<file path="src/rtl/hilo_muldiv_unit.sv">
// HI/LO register owner: MULT/MULTU capture, MTHI/MTLO, 32-step restoring DIV/DIVU.
// Optional HILO_BYPASS_EN: hi_o/lo_o forward the value being written this cycle.
module hilo_muldiv_unit #(
    parameter int DIV_CYCLES = 32
) (
    input  logic        clk_i,
    input  logic        rst_n_i,
    input  logic        valid_i,
    input  logic [4:0]  aluop_i,
    input  logic [31:0] src0_i,
    input  logic [31:0] src1_i,
    input  logic [63:0] aluout_i,
    input  logic        mthi_i,
    input  logic        mtlo_i,
    input  logic        flush_i,
    output logic [31:0] hi_o,
    output logic [31:0] lo_o,
    output logic        busy_o,
    output logic        done_o
);

    localparam logic [4:0] ALUOP_MULT  = 5'h10;
    localparam logic [4:0] ALUOP_MULTU = 5'h11;
    localparam logic [4:0] ALUOP_DIV   = 5'h12;
    localparam logic [4:0] ALUOP_DIVU  = 5'h13;

    localparam logic [1:0] S_IDLE    = 2'd0;
    localparam logic [1:0] S_DIV_RUN = 2'd1;
    localparam logic [1:0] S_DIV_FIX = 2'd2;

    logic [1:0]  state_q, state_d;
    logic [4:0]  cnt_q, cnt_d;
    logic [31:0] dvd_q, dvd_d;
    logic [31:0] rem_q, rem_d;
    logic [31:0] dvs_q, dvs_d;
    logic        qs_q, qs_d;
    logic        rs_q, rs_d;
    logic        dz_q, dz_d;
    logic [31:0] hi_q, hi_d;
    logic [31:0] lo_q, lo_d;

    logic        is_mul, is_div, is_sdiv, accept;
    logic [32:0] shifted, diff;
    logic [31:0] abs0, abs1;

    assign is_mul  = (aluop_i == ALUOP_MULT) | (aluop_i == ALUOP_MULTU);
    assign is_div  = (aluop_i == ALUOP_DIV) | (aluop_i == ALUOP_DIVU);
    assign is_sdiv = (aluop_i == ALUOP_DIV);
    assign accept  = valid_i & (state_q == S_IDLE) & ~flush_i;

    assign abs0 = src0_i[31] ? -src0_i : src0_i;
    assign abs1 = src1_i[31] ? -src1_i : src1_i;

    // 33-bit partial remainder so divisors >= 2^31 compare correctly
    assign shifted = {rem_q, dvd_q[31]};
    assign diff    = shifted - {1'b0, dvs_q};

    always_comb begin
        state_d = state_q;
        cnt_d   = cnt_q;
        dvd_d   = dvd_q;
        rem_d   = rem_q;
        dvs_d   = dvs_q;
        qs_d    = qs_q;
        rs_d    = rs_q;
        dz_d    = dz_q;
        hi_d    = hi_q;
        lo_d    = lo_q;
        unique case (state_q)
            S_DIV_RUN: begin
                if (flush_i) begin
                    state_d = S_IDLE;
                end else begin
                    if (!diff[32]) begin
                        rem_d = diff[31:0];
                        dvd_d = {dvd_q[30:0], 1'b1};
                    end else begin
                        rem_d = shifted[31:0];
                        dvd_d = {dvd_q[30:0], 1'b0};
                    end
                    cnt_d = cnt_q - 5'd1;
                    if (cnt_q == 5'd0) state_d = S_DIV_FIX;
                end
            end
            S_DIV_FIX: begin
                state_d = S_IDLE;
                if (!flush_i) begin
                    // divide by zero leaves the quotient un-negated
                    lo_d = dz_q ? 32'hFFFF_FFFF : (qs_q ? -dvd_q : dvd_q);
                    hi_d = rs_q ? -rem_q : rem_q;
                end
            end
            default: begin
                if (accept) begin
                    if (is_mul) begin
                        hi_d = aluout_i[63:32];
                        lo_d = aluout_i[31:0];
                    end else if (is_div) begin
                        state_d = S_DIV_RUN;
                        cnt_d   = 5'(DIV_CYCLES - 1);
                        rem_d   = 32'd0;
                        dz_d    = (src1_i == 32'd0);
                        dvd_d   = is_sdiv ? abs0 : src0_i;
                        dvs_d   = is_sdiv ? abs1 : src1_i;
                        qs_d    = is_sdiv & (src0_i[31] ^ src1_i[31]);
                        rs_d    = is_sdiv & src0_i[31];
                    end else begin
                        if (mthi_i) hi_d = src0_i;
                        if (mtlo_i) lo_d = src0_i;
                    end
                end
            end
        endcase
    end

    always_ff @(posedge clk_i or negedge rst_n_i) begin
        if (!rst_n_i) begin
            state_q <= S_IDLE;
            cnt_q   <= 5'd0;
            dvd_q   <= 32'd0;
            rem_q   <= 32'd0;
            dvs_q   <= 32'd0;
            qs_q    <= 1'b0;
            rs_q    <= 1'b0;
            dz_q    <= 1'b0;
            hi_q    <= 32'd0;
            lo_q    <= 32'd0;
        end else begin
            state_q <= state_d;
            cnt_q   <= cnt_d;
            dvd_q   <= dvd_d;
            rem_q   <= rem_d;
            dvs_q   <= dvs_d;
            qs_q    <= qs_d;
            rs_q    <= rs_d;
            dz_q    <= dz_d;
            hi_q    <= hi_d;
            lo_q    <= lo_d;
        end
    end

    assign busy_o = (state_q != S_IDLE)
                  | (valid_i & (state_q == S_IDLE) & is_div);
    assign done_o = (state_q == S_DIV_FIX) & ~flush_i;

`ifdef HILO_BYPASS_EN
    assign hi_o = hi_d;
    assign lo_o = lo_d;
`else
    assign hi_o = hi_q;
    assign lo_o = lo_q;
`endif

endmodule

</file>
<file path="config.mk">
export PLATFORM = ihp-sg13g2
export DESIGN_NAME = hilo_muldiv_unit
export DESIGN_NICKNAME = d
export VERILOG_FILES = /design/src/rtl/hilo_muldiv_unit.sv
export SDC_FILE = /design/constraint.sdc
export NUM_CORES = 1
export LEC_CHECK = 0
export BUFFER_PORTS_ARGS = -buffer_cell sg13g2_buf_4
export CAP_MARGIN = 20
export CORE_ASPECT_RATIO = 0.5
export CORE_MARGIN = 25
export CORE_UTILIZATION = 40
export CTS_CLUSTER_DIAMETER = 50
export DETAILED_ROUTE_END_ITERATION = 10
export PLACE_DENSITY = 0.55
export SLEW_MARGIN = 20
export SYNTH_ARGS = -nofsm -noshare
export SYNTH_HDL_FRONTEND = slang
export SYNTH_SLANG_ARGS = --single-unit
</file>
<file path="constraint.sdc">
create_clock -name clk_i -period 4.45 [get_ports clk_i]
set_input_delay 0.89 -clock clk_i [delete_from_list [all_inputs] [get_ports clk_i]]
set_output_delay 0.89 -clock clk_i [all_outputs]
set_load 0.005 [all_outputs]
</file>
==> results.py, run 1 <==
metrics = {
    "sta": {
        "fin_crit_sh_pct": 70.48,
        "setup_viol_count_final": 0,
        "slew_headroom_pct": 72.78,
        "skew_ns": 0.01039,
        "rsz0062_at_grt": "no",
        "fmax_ghz": 0.3189,
        "worstMarginPinSlew_ns": 0.6825,
        "setup_tns_ns": 0,
        "drv_fanout": 1,
        "hold_viol": 0,
        "fin_crit_ns": 3.136,
        "slew_violations": 0,
    },
    "critical_path": {
        "cpMostUsedCell": "buf_1",
        "cp_cell_sequence": "nand2b_1 -> a221oi_1 -> nor4_2 -> o21ai_1 -> a21oi_1 -> nor4_1 -> nor4_2 -> a21oi_1 -> a221oi_1 -> o21ai_1 -> and2_1 -> buf_1 -> buf_1 -> buf_1 -> or4_1 -> nand4_1",
        "cp_max_fo": 7,
        "path_depth": 16,
        "cpPeakStageDelay_ns": 0.37,
        "cp_data_required_time_ns": 4.61,
        "crit_arrival_ns": 3.30,
        "r2r_slack_ns": 1.31,
        "worstSetupPathType": "flop to flop",
        "rr_worst_depth": 16,
        "path_buf_inv": 3,
        "critPathSlowestCell": "o21ai_1",
        "end_kind": "flop",
        "crit_family": "compound AO/OA/AOI/OAI gates",
        "setup.worst_path.start_class": "flop",
    },
    "final_layout": {
        "layout_common_cells": "nand2_1, buf_4, o21ai_1",
        "drive_above_1_share_pct": 13.95,
        "area_growth_pct": 18.34,
        "finalInstanceArea_sq_um": 27920,
        "final_common_cell": "nand2_1",
        "num_antenna_cells": 0,
        "final_nets": 2066,
    },
    "pwr": {
        "p_total_w": 0.006333,
        "seqPwrFrac_pct": 42.5,
        "leakage_nw": 2079,
        "power.switching_w": 0.001608,
        "internal-power_w": 0.004722,
        "ir_drop_mv": 10.62,
        "p_comb_share_pct": 22.2,
        "p_per_area_nw_per_um2": 226.8,
        "clockPowerShare_pct": 35.4,
        "p_sw_share_pct": 25.39,
    },
    "cts": {
        "cts_made_buffers": 49,
        "worstSkewPairLatency_ns": 0.30,
        "clk_pin_slew_ns": 0.02,
        "cts_hold_repair.buffers": 0,
        "postCtsSetupBuffers": 0,
        "cts_max_level": 5,
        "cts_tree": "done",
        "root_buffer": "buf_16",
        "clock_path_buffers": 3,
        "cts_resized": 0,
        "clkSinkCount": 170,
    },
    "placed_design": {
        "place_area_sq_um": 25640,
        "dp_hpwl_um": 51250,
        "routabilityCongestion": 0.4952,
        "portBuffers": 204,
    },
    "global_routing": {
        "track_usage_pct": 9.171,
        "grt_pass1_vias": 12500,
        "grt_max_degree": 17,
        "grt-ovfl-total": 0,
        "antenna_found_initial": 0,
        "grt_pass1_wl_um": 92130,
    },
    "logic_synthesis": {
        "synth-seq-cells": 170,
        "synthCells": 1738,
        "syn_area_sq_um": 23590,
        "avgSynthCellArea_sq_um": 13.57,
        "yosysWarnings": 1,
        "ys_types": 33,
        "yosysSeqAreaShare_pct": 35.30,
        "synth_fp_nets": 1877,
    },
    "detailed_routing": {
        "via_count": 12300,
        "final_antenna_net_count": 0,
        "avgRoutedWirePerCell_um": 31.94,
        "wl_metal2_um": 33110,
        "drt-total-wl_um": 61810,
        "post-route-drc-count": 0,
        "route.metal3.wl_um": 27000,
        "wl_metal4_um": 1669,
        "routed_via_density": 6.355,
        "drt_pre_antenna_iters": 5,
        "drtIter0Drc": 722,
    },
    "hold_path": {
        "hold_path_depth": 2,
        "hold_class": "flop to flop",
    },
    "floorplan": {
        "die_h_um": 221.7,
        "rows": 45,
        "dieArea_sq_um": 87230,
        "io_pins": 205,
        "die_x_um": 393.4,
        "core_sq_um": 58300,
        "taps": 0,
        "start_util_pct": 40.47,
    },
    "run": {
        "cap_viol_max_count": 0,
    },
    "status": {
        "status": "finished, violations left",
        "violations": "fanout limit",
    },
}
[registers in the layout, indices dropped and copies added (netlist names)]
| register | cells |
|---|---|
| rem_q | 32 |
| cnt_q | 5 |
| qs_q | 1 |
| dvs_q | 32 |
| lo_o | 32 |
| state_q | 2 |
| rs_q | 1 |
| dvd_q | 32 |
| hi_o | 32 |
| dz_q | 1 |
[worst reg2reg max path, delay by kind of cell, from the launching register on]
family	cells	stage delay, ns
compound gates	6	1.19
simple gates	7	1.07
buf+inv	3	0.48
flops	1	0.26
[metal layers]
| metal | track usage (%) | share of wire, % | vias up |
|---|---|---|---|
| Metal4 | 0.1377 | 2.7 | 8 |
| Metal1 | - | - | 6339 |
| Metal3 | 14.61 | 44 | 248 |
| Metal2 | 22.84 | 54 | 5702 |
| Metal5 | 0 | 0.042 | - |
[power groups by stage]
stage	sequential (W)	combinational [W]	clock, W
floorplan	0.00254	0.00115	0
global placement	0.00269	0.00137	0
detailed placement	0.00270	0.00140	0
CTS	0.00269	0.00140	0.00225
global route	0.00272	0.00155	0.00232
finish	0.00269	0.00140	0.00224
[cells in the mapped netlist]
library cell	n	area (sq um)
xor2_1	60	870.9
nand3_1	55	499.0
mux2_1	12	217.7
or2_1	22	199.6
a21o_1	40	508.0
dfrbpq_1	170	8328
nand2_2	1	10.89
nand3b_1	11	139.7
nand2b_2	1	14.52
inv_1	60	326.6
buf_2	32	290.3
or4_1	27	391.9
nor2b_1	29	263.1
o21ai_1	196	1778
nand4_1	19	206.8
nor3_1	34	308.4
nor4_1	11	119.8
xnor2_1	104	1510
nor4_2	11	239.5
nand2_1	227	1647
nor2_1	99	718.5
and2_1	29	263.1
a22oi_1	6	65.09
buf_8	7	165.1
or3_1	9	114.3
and4_1	3	43.55
nor3_2	3	48.99
a221oi_1	40	580.6
a21oi_1	179	1624
and3_1	2	25.40
buf_1	161	1168
nand2b_1	42	381.0
buf_4	36	522.5
[cell families (layout without fill, tap and decap cells)]
kind of cell,Yosys count,in the layout,share of synthesized area [%]
flip-flops,170,170,35.30
AO/OA/AOI/OAI,461,461,19.31
buffers and inverters,296,493,10.48
AND/OR/NAND/NOR,635,635,23.89
multiplexers,12,12,0.9229
XOR/XNOR,164,164,10.09
[through the flow]
| stage | hold slack [ns] | utilization (%) | worst slack (ns) | std cells |
|---|---|---|---|---|
| after detailed placement | 0.2832 | 43.98 | 1.088 | 1876 |
| after floorplan | 0.2699 | - | 1.387 | 1738 |
| after global routing | 0.3041 | 47.89 | 0.9613 | 1935 |
| after CTS | 0.2905 | 47.89 | 1.338 | 1935 |
| after global placement | 0.2764 | 43.98 | 1.149 | 1876 |
| final | 0.2892 | 47.89 | 1.314 | 1935 |
[final cells by class]
class | instances | area [sq um]
multi-input cells | 1272 | 12790
inverters | 60 | 326.6
repair buffers | 374 | 4197
clock buffers | 49 | 2223
clock inverters | 10 | 54.43
flip-flops and latches | 170 | 8328
fillers | 3517 | 30380
[worst paths after layout]
path	from	to
max in group asynchronous	rst_n_i	rem_q[22]
max	dvd_q[31]	rem_q[2]
min in group asynchronous	rst_n_i	lo_o[12]
min	hi_o[2]	hi_o[2]
min reg2reg	hi_o[2]	hi_o[2]
max reg2reg	dvd_q[31]	rem_q[2]
No activity file was read; power rests on OpenSTA's default activity.
==> run 2, diff against run 1 <==
clock period = 3.15 ns   (was 4.45 ns; I/O delays follow)
==> run 2 against run 1 <==
Effect of this change:
- the flow still finishes with violations (fanout limit)
- first-iteration DRC count rose by 4.7%
- global-route usage rose by 0.11 points
- flip-flop and latch count stayed put
- total power is 42% higher
- utilization rose by 0.41 points
- wire length up 2.0%
- via count increased by 2.1%
- fmax grew 8.6%
- combinational power rose by 45%
- clock power increased by 41%
- non-clock buffer count rose by 20
- critical path type unchanged
- largest cell class unchanged
==> results.py, run 2 (same netlist as run 1, synthesis figures left out) <==
metrics = {
    "sta": {
        "fmax_ghz": 0.3463,
        "slew_headroom_pct": 75.88,
        "worstMarginPinSlew_ns": 0.6049,
        "setup_tns_ns": 0,
        "skew_ns": 0.008452,
        "fin_crit_ns": 2.888,
        "drv_fanout": 1,
        "fin_crit_sh_pct": 91.68,
        "layout_setup_ws_ns": 0.2620,
        "hold_viol": 0,
        "rsz0062_at_grt": "no",
        "slew_violations": 0,
        "setup_viol_count_final": 0,
        "hold_slack_ns": 0.2852,
    },
    "cts": {
        "clk_pin_slew_ns": 0.02,
        "cts_hold_repair.buffers": 0,
        "postCtsSetupBuffers": 0,
        "cts_max_level": 5,
        "cts_tree": "done",
        "cts_made_buffers": 49,
        "cts_resized": 0,
        "clkSinkCount": 170,
        "root_buffer": "buf_16",
        "worstSkewPairLatency_ns": 0.30,
        "clock_path_buffers": 3,
    },
    "floorplan": {
        "die_h_um": 221.7,
        "start_util_pct": 40.47,
        "taps": 0,
        "rows": 45,
        "dieArea_sq_um": 87230,
        "core_sq_um": 58300,
        "die_x_um": 393.4,
        "io_pins": 205,
    },
    "final_layout": {
        "num_antenna_cells": 0,
        "nFillCells": 3464,
        "seq_area_sq_um": 8328,
        "layout_common_cells": "nand2_1, buf_4, o21ai_1",
        "final_common_cell": "nand2_1",
        "multiInputGateArea_sq_um": 12790,
        "area_growth_pct": 19.35,
        "final_nets": 2086,
        "drive_above_1_share_pct": 14.48,
    },
    "detailed_routing": {
        "drtIter0Drc": 756,
        "drt_pre_antenna_iters": 4,
        "drt-total-wl_um": 63050,
        "final_antenna_net_count": 0,
        "post-route-drc-count": 0,
        "avgRoutedWirePerCell_um": 32.25,
        "via_count": 12560,
        "routed_via_density": 6.423,
    },
    "critical_path": {
        "cpPeakStageDelay_ns": 0.34,
        "cp_data_required_time_ns": 3.30,
        "path_buf_inv": 1,
        "r2r-start": "dvs_q[8]",
        "crit_arrival_ns": 3.04,
        "crit_family": "simple AND/OR/NAND/NOR gates",
        "cp_cell_sequence": "nor2b_1 -> nor4_1 -> and2_1 -> nand3_1 -> a21oi_1 -> nor4_1 -> nor4_2 -> a21oi_1 -> a221oi_1 -> or3_1 -> and2_1 -> buf_2 -> or4_1 -> nand4_1",
        "setup.worst_path.start_class": "flop",
        "critPathSlowestCell": "and2_1",
        "crit_start": "dvs_q[8]",
        "worstSetupPathType": "flop to flop",
        "end_kind": "flop",
        "cp_max_fo": 8,
    },
    "global_routing": {
        "track_usage_pct": 9.283,
        "grt_pass1_vias": 12610,
        "grt-ovfl-total": 0,
        "antenna_found_initial": 0,
        "grt_pass1_wl_um": 92990,
        "grt_max_degree": 17,
    },
    "hold_path": {
        "holdCritStartpoint": "hi_o[8]",
        "hold_class": "flop to flop",
    },
    "placed_design": {
        "dp_slack_ns": 0.06189,
        "portBuffers": 204,
        "dp_hpwl_um": 52110,
        "routabilityCongestion": 0.5011,
    },
    "pwr": {
        "p_total_w": 0.008971,
        "p_per_area_nw_per_um2": 318.6,
        "ir_drop_mv": 13.08,
        "leakage_nw": 2071,
    },
    "status": {
        "violations": "fanout limit",
        "status": "finished, violations left",
    },
    "run": {
        "cap_viol_max_count": 0,
    },
}
run 2: area by class of cell:
| class | count | area share (%) |
|---|---|---|
| Inverter | 60 | 1.160 |
| Clock inverter | 10 | 0.1933 |
| Multi-Input combinational cell | 1272 | 45.42 |
| Timing Repair Buffer | 394 | 15.75 |
| Clock buffer | 49 | 7.894 |
| Sequential cell | 170 | 29.58 |
run 2: worst paths after layout:
path                             to  slack [ns]  depth (start not counted)
max                        rem_q[1]        0.26                         14
min                         hi_o[8]        0.29                          2
max reg2reg                rem_q[1]        0.26                         14
min reg2reg                 hi_o[8]        0.29                          2
max in group asynchronous  hi_o[26]        1.84                          4
min in group asynchronous   hi_o[7]        0.67                          2
run 2: routing by layer:
metal / wire length [um] / global-route usage, % / share of wire [%] / vias to the layer above
Metal2: 33890 / 23.36 / 54 / 5821
Metal3: 27230 / 14.66 / 43 / 332
Metal5: 10 / 0 / 0.016 / -
Metal1: - / - / - / 6399
Metal4: 1918 / 0.06392 / 3.0 / 4
run 2: stage by stage:
stage / instances / cell area [sq um] / utilization (%)
6_report: 1955 / 28160 / 48.30
5_1_grt: 1955 / 28160 / 48.30
4_1_cts: 1953 / 28130 / 48.26
3_5_place_dp: 1894 / 25860 / 44.35
3_3_place_gp: 1894 / 25860 / 44.35
2_1_floorplan: 1738 / 23590 / -
run 2: worst register-to-register path, stage delays in order, from the launching register on:
cell and delay [ns]:
dfrbpq_1 0.23, nor2b_1 0.13, nor4_1 0.29, and2_1 0.22, nand3_1 0.10, a21oi_1 0.20
nor4_1 0.12, nor4_2 0.29, a21oi_1 0.10, a221oi_1 0.14, or3_1 0.18, and2_1 0.34
buf_2 0.20, or4_1 0.10, nand4_1 0.12
run 2: where the power goes:
part / internal, W / total, W / switching [W]
clock network: 0.00226 / 0.00315 / 0.000891
logic: 0.000946 / 0.00203 / 0.00108
registers: 0.00349 / 0.00379 / 0.000300
==> run 3, diff against run 2 <==
CORE_ASPECT_RATIO = 1.75   (was 0.5)
PLACE_DENSITY = 0.57   (was 0.55)
clock period = 2.5 ns   (was 3.15 ns; I/O delays follow)
==> run 3 against run 2 <==
Effect of this change:
- final cell count increased by 7.9%
- via count grew 6.0%
- die area down 0.59%
- sequential share of layout area down 1.4 points
- the flow finishes with violations (fanout limit, setup timing)
==> results.py, run 3 (same netlist as run 1, synthesis figures left out) <==
metrics = {
    "status": {
        "status": "finished, violations left",
        "violations": "fanout limit, setup timing",
    },
    "cts": {
        "cts_tree": "done",
        "clock_path_buffers": 3,
        "cts_made_buffers": 49,
        "worstSkewPairLatency_ns": 0.31,
        "root_buffer": "buf_16",
        "cts_max_level": 5,
        "cts_hold_repair.buffers": 0,
        "clk_pin_slew_ns": 0.02,
        "clkSinkCount": 170,
    },
    "critical_path": {
        "end_kind": "flop",
        "setup.worst_path.start_class": "flop",
        "worstSetupPathType": "flop to flop",
        "path_buf_inv": 4,
        "cpMostUsedCell": "nor4_2",
        "cpPeakStageDelay_ns": 0.20,
        "crit_family": "simple AND/OR/NAND/NOR gates",
        "critPathSlowestCell": "or4_1",
        "r2r-start": "dvd_q[0]",
        "crit_arrival_ns": 2.72,
        "cp_max_fo": 2,
        "crit_start": "dvd_q[0]",
        "cp_cell_sequence": "nor4_2 -> nand4_1 -> buf_1 -> nor4_2 -> nand3b_1 -> buf_2 -> nor4_2 -> nand2b_2 -> or4_1 -> or4_1 -> buf_2 -> or3_1 -> buf_1 -> o21ai_1 -> xor2_1 -> a221oi_1 -> a21o_1",
        "cp_data_required_time_ns": 2.69,
    },
    "global_routing": {
        "grt_pass1_vias": 12810,
        "antenna_found_initial": 0,
        "track_usage_pct": 10.22,
        "grt_pass1_wl_um": 97740,
        "grt-ovfl-total": 0,
        "grt_max_degree": 17,
    },
    "sta": {
        "fin_crit_sh_pct": 101.1,
        "worstMarginPinSlew_ns": 0.3973,
        "fmax_ghz": 0.3957,
        "rsz0062_at_grt": "yes",
        "skew_ns": 0.01727,
        "setup_viol_count_final": 3,
        "hold_viol": 0,
        "drv_fanout": 1,
        "fin_crit_ns": 2.527,
        "slew_violations": 0,
        "slew_headroom_pct": 84.15,
        "hold_slack_ns": 0.2853,
        "layout_setup_ws_ns": -0.02733,
    },
    "final_layout": {
        "final_nets": 2240,
        "final_common_cell": "buf_1",
        "layout_common_cells": "buf_1, nand2_1, buf_4",
        "nFillCells": 3468,
        "num_antenna_cells": 0,
        "area_growth_pct": 25.63,
        "drive_above_1_share_pct": 16.22,
        "post_layout_nonfiller_instances": 2109,
    },
    "floorplan": {
        "taps": 0,
        "die_x_um": 233.6,
        "rows": 84,
        "die_h_um": 371.3,
        "start_util_pct": 40.63,
        "core_sq_um": 58070,
        "dieArea_sq_um": 86720,
        "io_pins": 205,
    },
    "pwr": {
        "leakage_nw": 1968,
        "ir_drop_mv": 13.94,
        "p_total_w": 0.01171,
        "p_per_area_nw_per_um2": 395.1,
    },
    "detailed_routing": {
        "post-route-drc-count": 0,
        "via_count": 13310,
        "final_antenna_net_count": 0,
        "drt-total-wl_um": 67950,
        "drt_pre_antenna_iters": 7,
        "drtIter0Drc": 966,
        "routed_via_density": 6.311,
        "avgRoutedWirePerCell_um": 32.22,
    },
    "placed_design": {
        "placed_cells": 2023,
        "dp_hpwl_um": 57370,
        "portBuffers": 204,
        "dp_slack_ns": -0.09790,
        "routabilityCongestion": 0.6386,
    },
    "hold_path": {
        "holdCritStartpoint": "hi_o[25]",
        "hold_class": "flop to flop",
    },
    "run": {
        "cap_viol_max_count": 0,
    },
}
==> run 3: changes by cell type in the layout (fill, tap and decap cells not counted), moves of 5 or more <==
cell and change:
a21oi_1 -8, a21oi_2 +8, buf_1 +120, buf_2 +21, buf_8 +10, dfrbpq_1 -6
dfrbpq_2 +6, nor4_1 -5, nor4_2 +5
==> run 3: where the power goes <==
group	total, W	switching, W	internal [W]
registers	0.00471	0.000319	0.00439
clock network	0.00399	0.00114	0.00285
logic	0.00301	0.00158	0.00143
total	0.0117	0.00304	0.00867
==> run 3: per-layer routing <==
metal   global-route usage, %  vias to the layer above  routed length [um]
Metal4                 0.3048                        2                3154
Metal3                  15.45                      430               29130
Metal2                  26.26                     6177               35670
Metal5                      0                        -                   5
Metal1                      -                     6701                   -
==> run 3: path summary, 6_finish.rpt <==
| check | to | slack [ns] | cells after the start |
|---|---|---|---|
| max | lo_o[30] | -0.03 | 17 |
| min | hi_o[25] | 0.29 | 2 |
| max reg2reg | lo_o[30] | -0.03 | 17 |
| min reg2reg | hi_o[25] | 0.29 | 2 |
| max in group asynchronous | lo_o[27] | 1.38 | 4 |
| min in group asynchronous | dvd_q[18] | 0.56 | 2 |
==> run 3: area by class of cell <==
type                            count  area (sq um)  share of cell area (%)
Clock buffer                       49          2223                   7.499
Timing Repair Buffer              548          5775                   19.49
Inverter                           60         326.6                   1.102
Sequential cell                   170          8339                   28.14
Multi-Input combinational cell   1272         12920                   43.59
Clock inverter                     10         54.43                  0.1837
==> run 3: what timing repair did <==
| item | in CTS | in global routing |
|---|---|---|
| gates resized for setup | 4 | 38 |
| setup endpoints to repair | 14 | 44 |
| setup buffers | 21 | 13 |
| pin swaps | 5 | 34 |
==> run 3: worst register-to-register path, stage by stage, from the launching register on <==
cell	delay, ns
dfrbpq_2	0.19
nor4_2	0.14
nand4_1	0.16
buf_1	0.11
nor4_2	0.17
nand3b_1	0.13
buf_2	0.10
nor4_2	0.13
nand2b_2	0.12
or4_1	0.20
or4_1	0.20
buf_2	0.08
or3_1	0.14
buf_1	0.09
o21ai_1	0.10
xor2_1	0.13
a221oi_1	0.09
a21o_1	0.14
==> run 3: stage by stage <==
step | cell area (sq um) | util [%] | TNS [ns]
6_report | 29640 | 51.04 | -0.04802
5_1_grt | 29640 | 51.04 | -1.180
4_1_cts | 29370 | 50.58 | 0
3_5_place_dp | 26910 | 46.35 | -0.7116
3_3_place_gp | 26910 | 46.35 | -0.2896
2_1_floorplan | 23640 | - | -0.2414
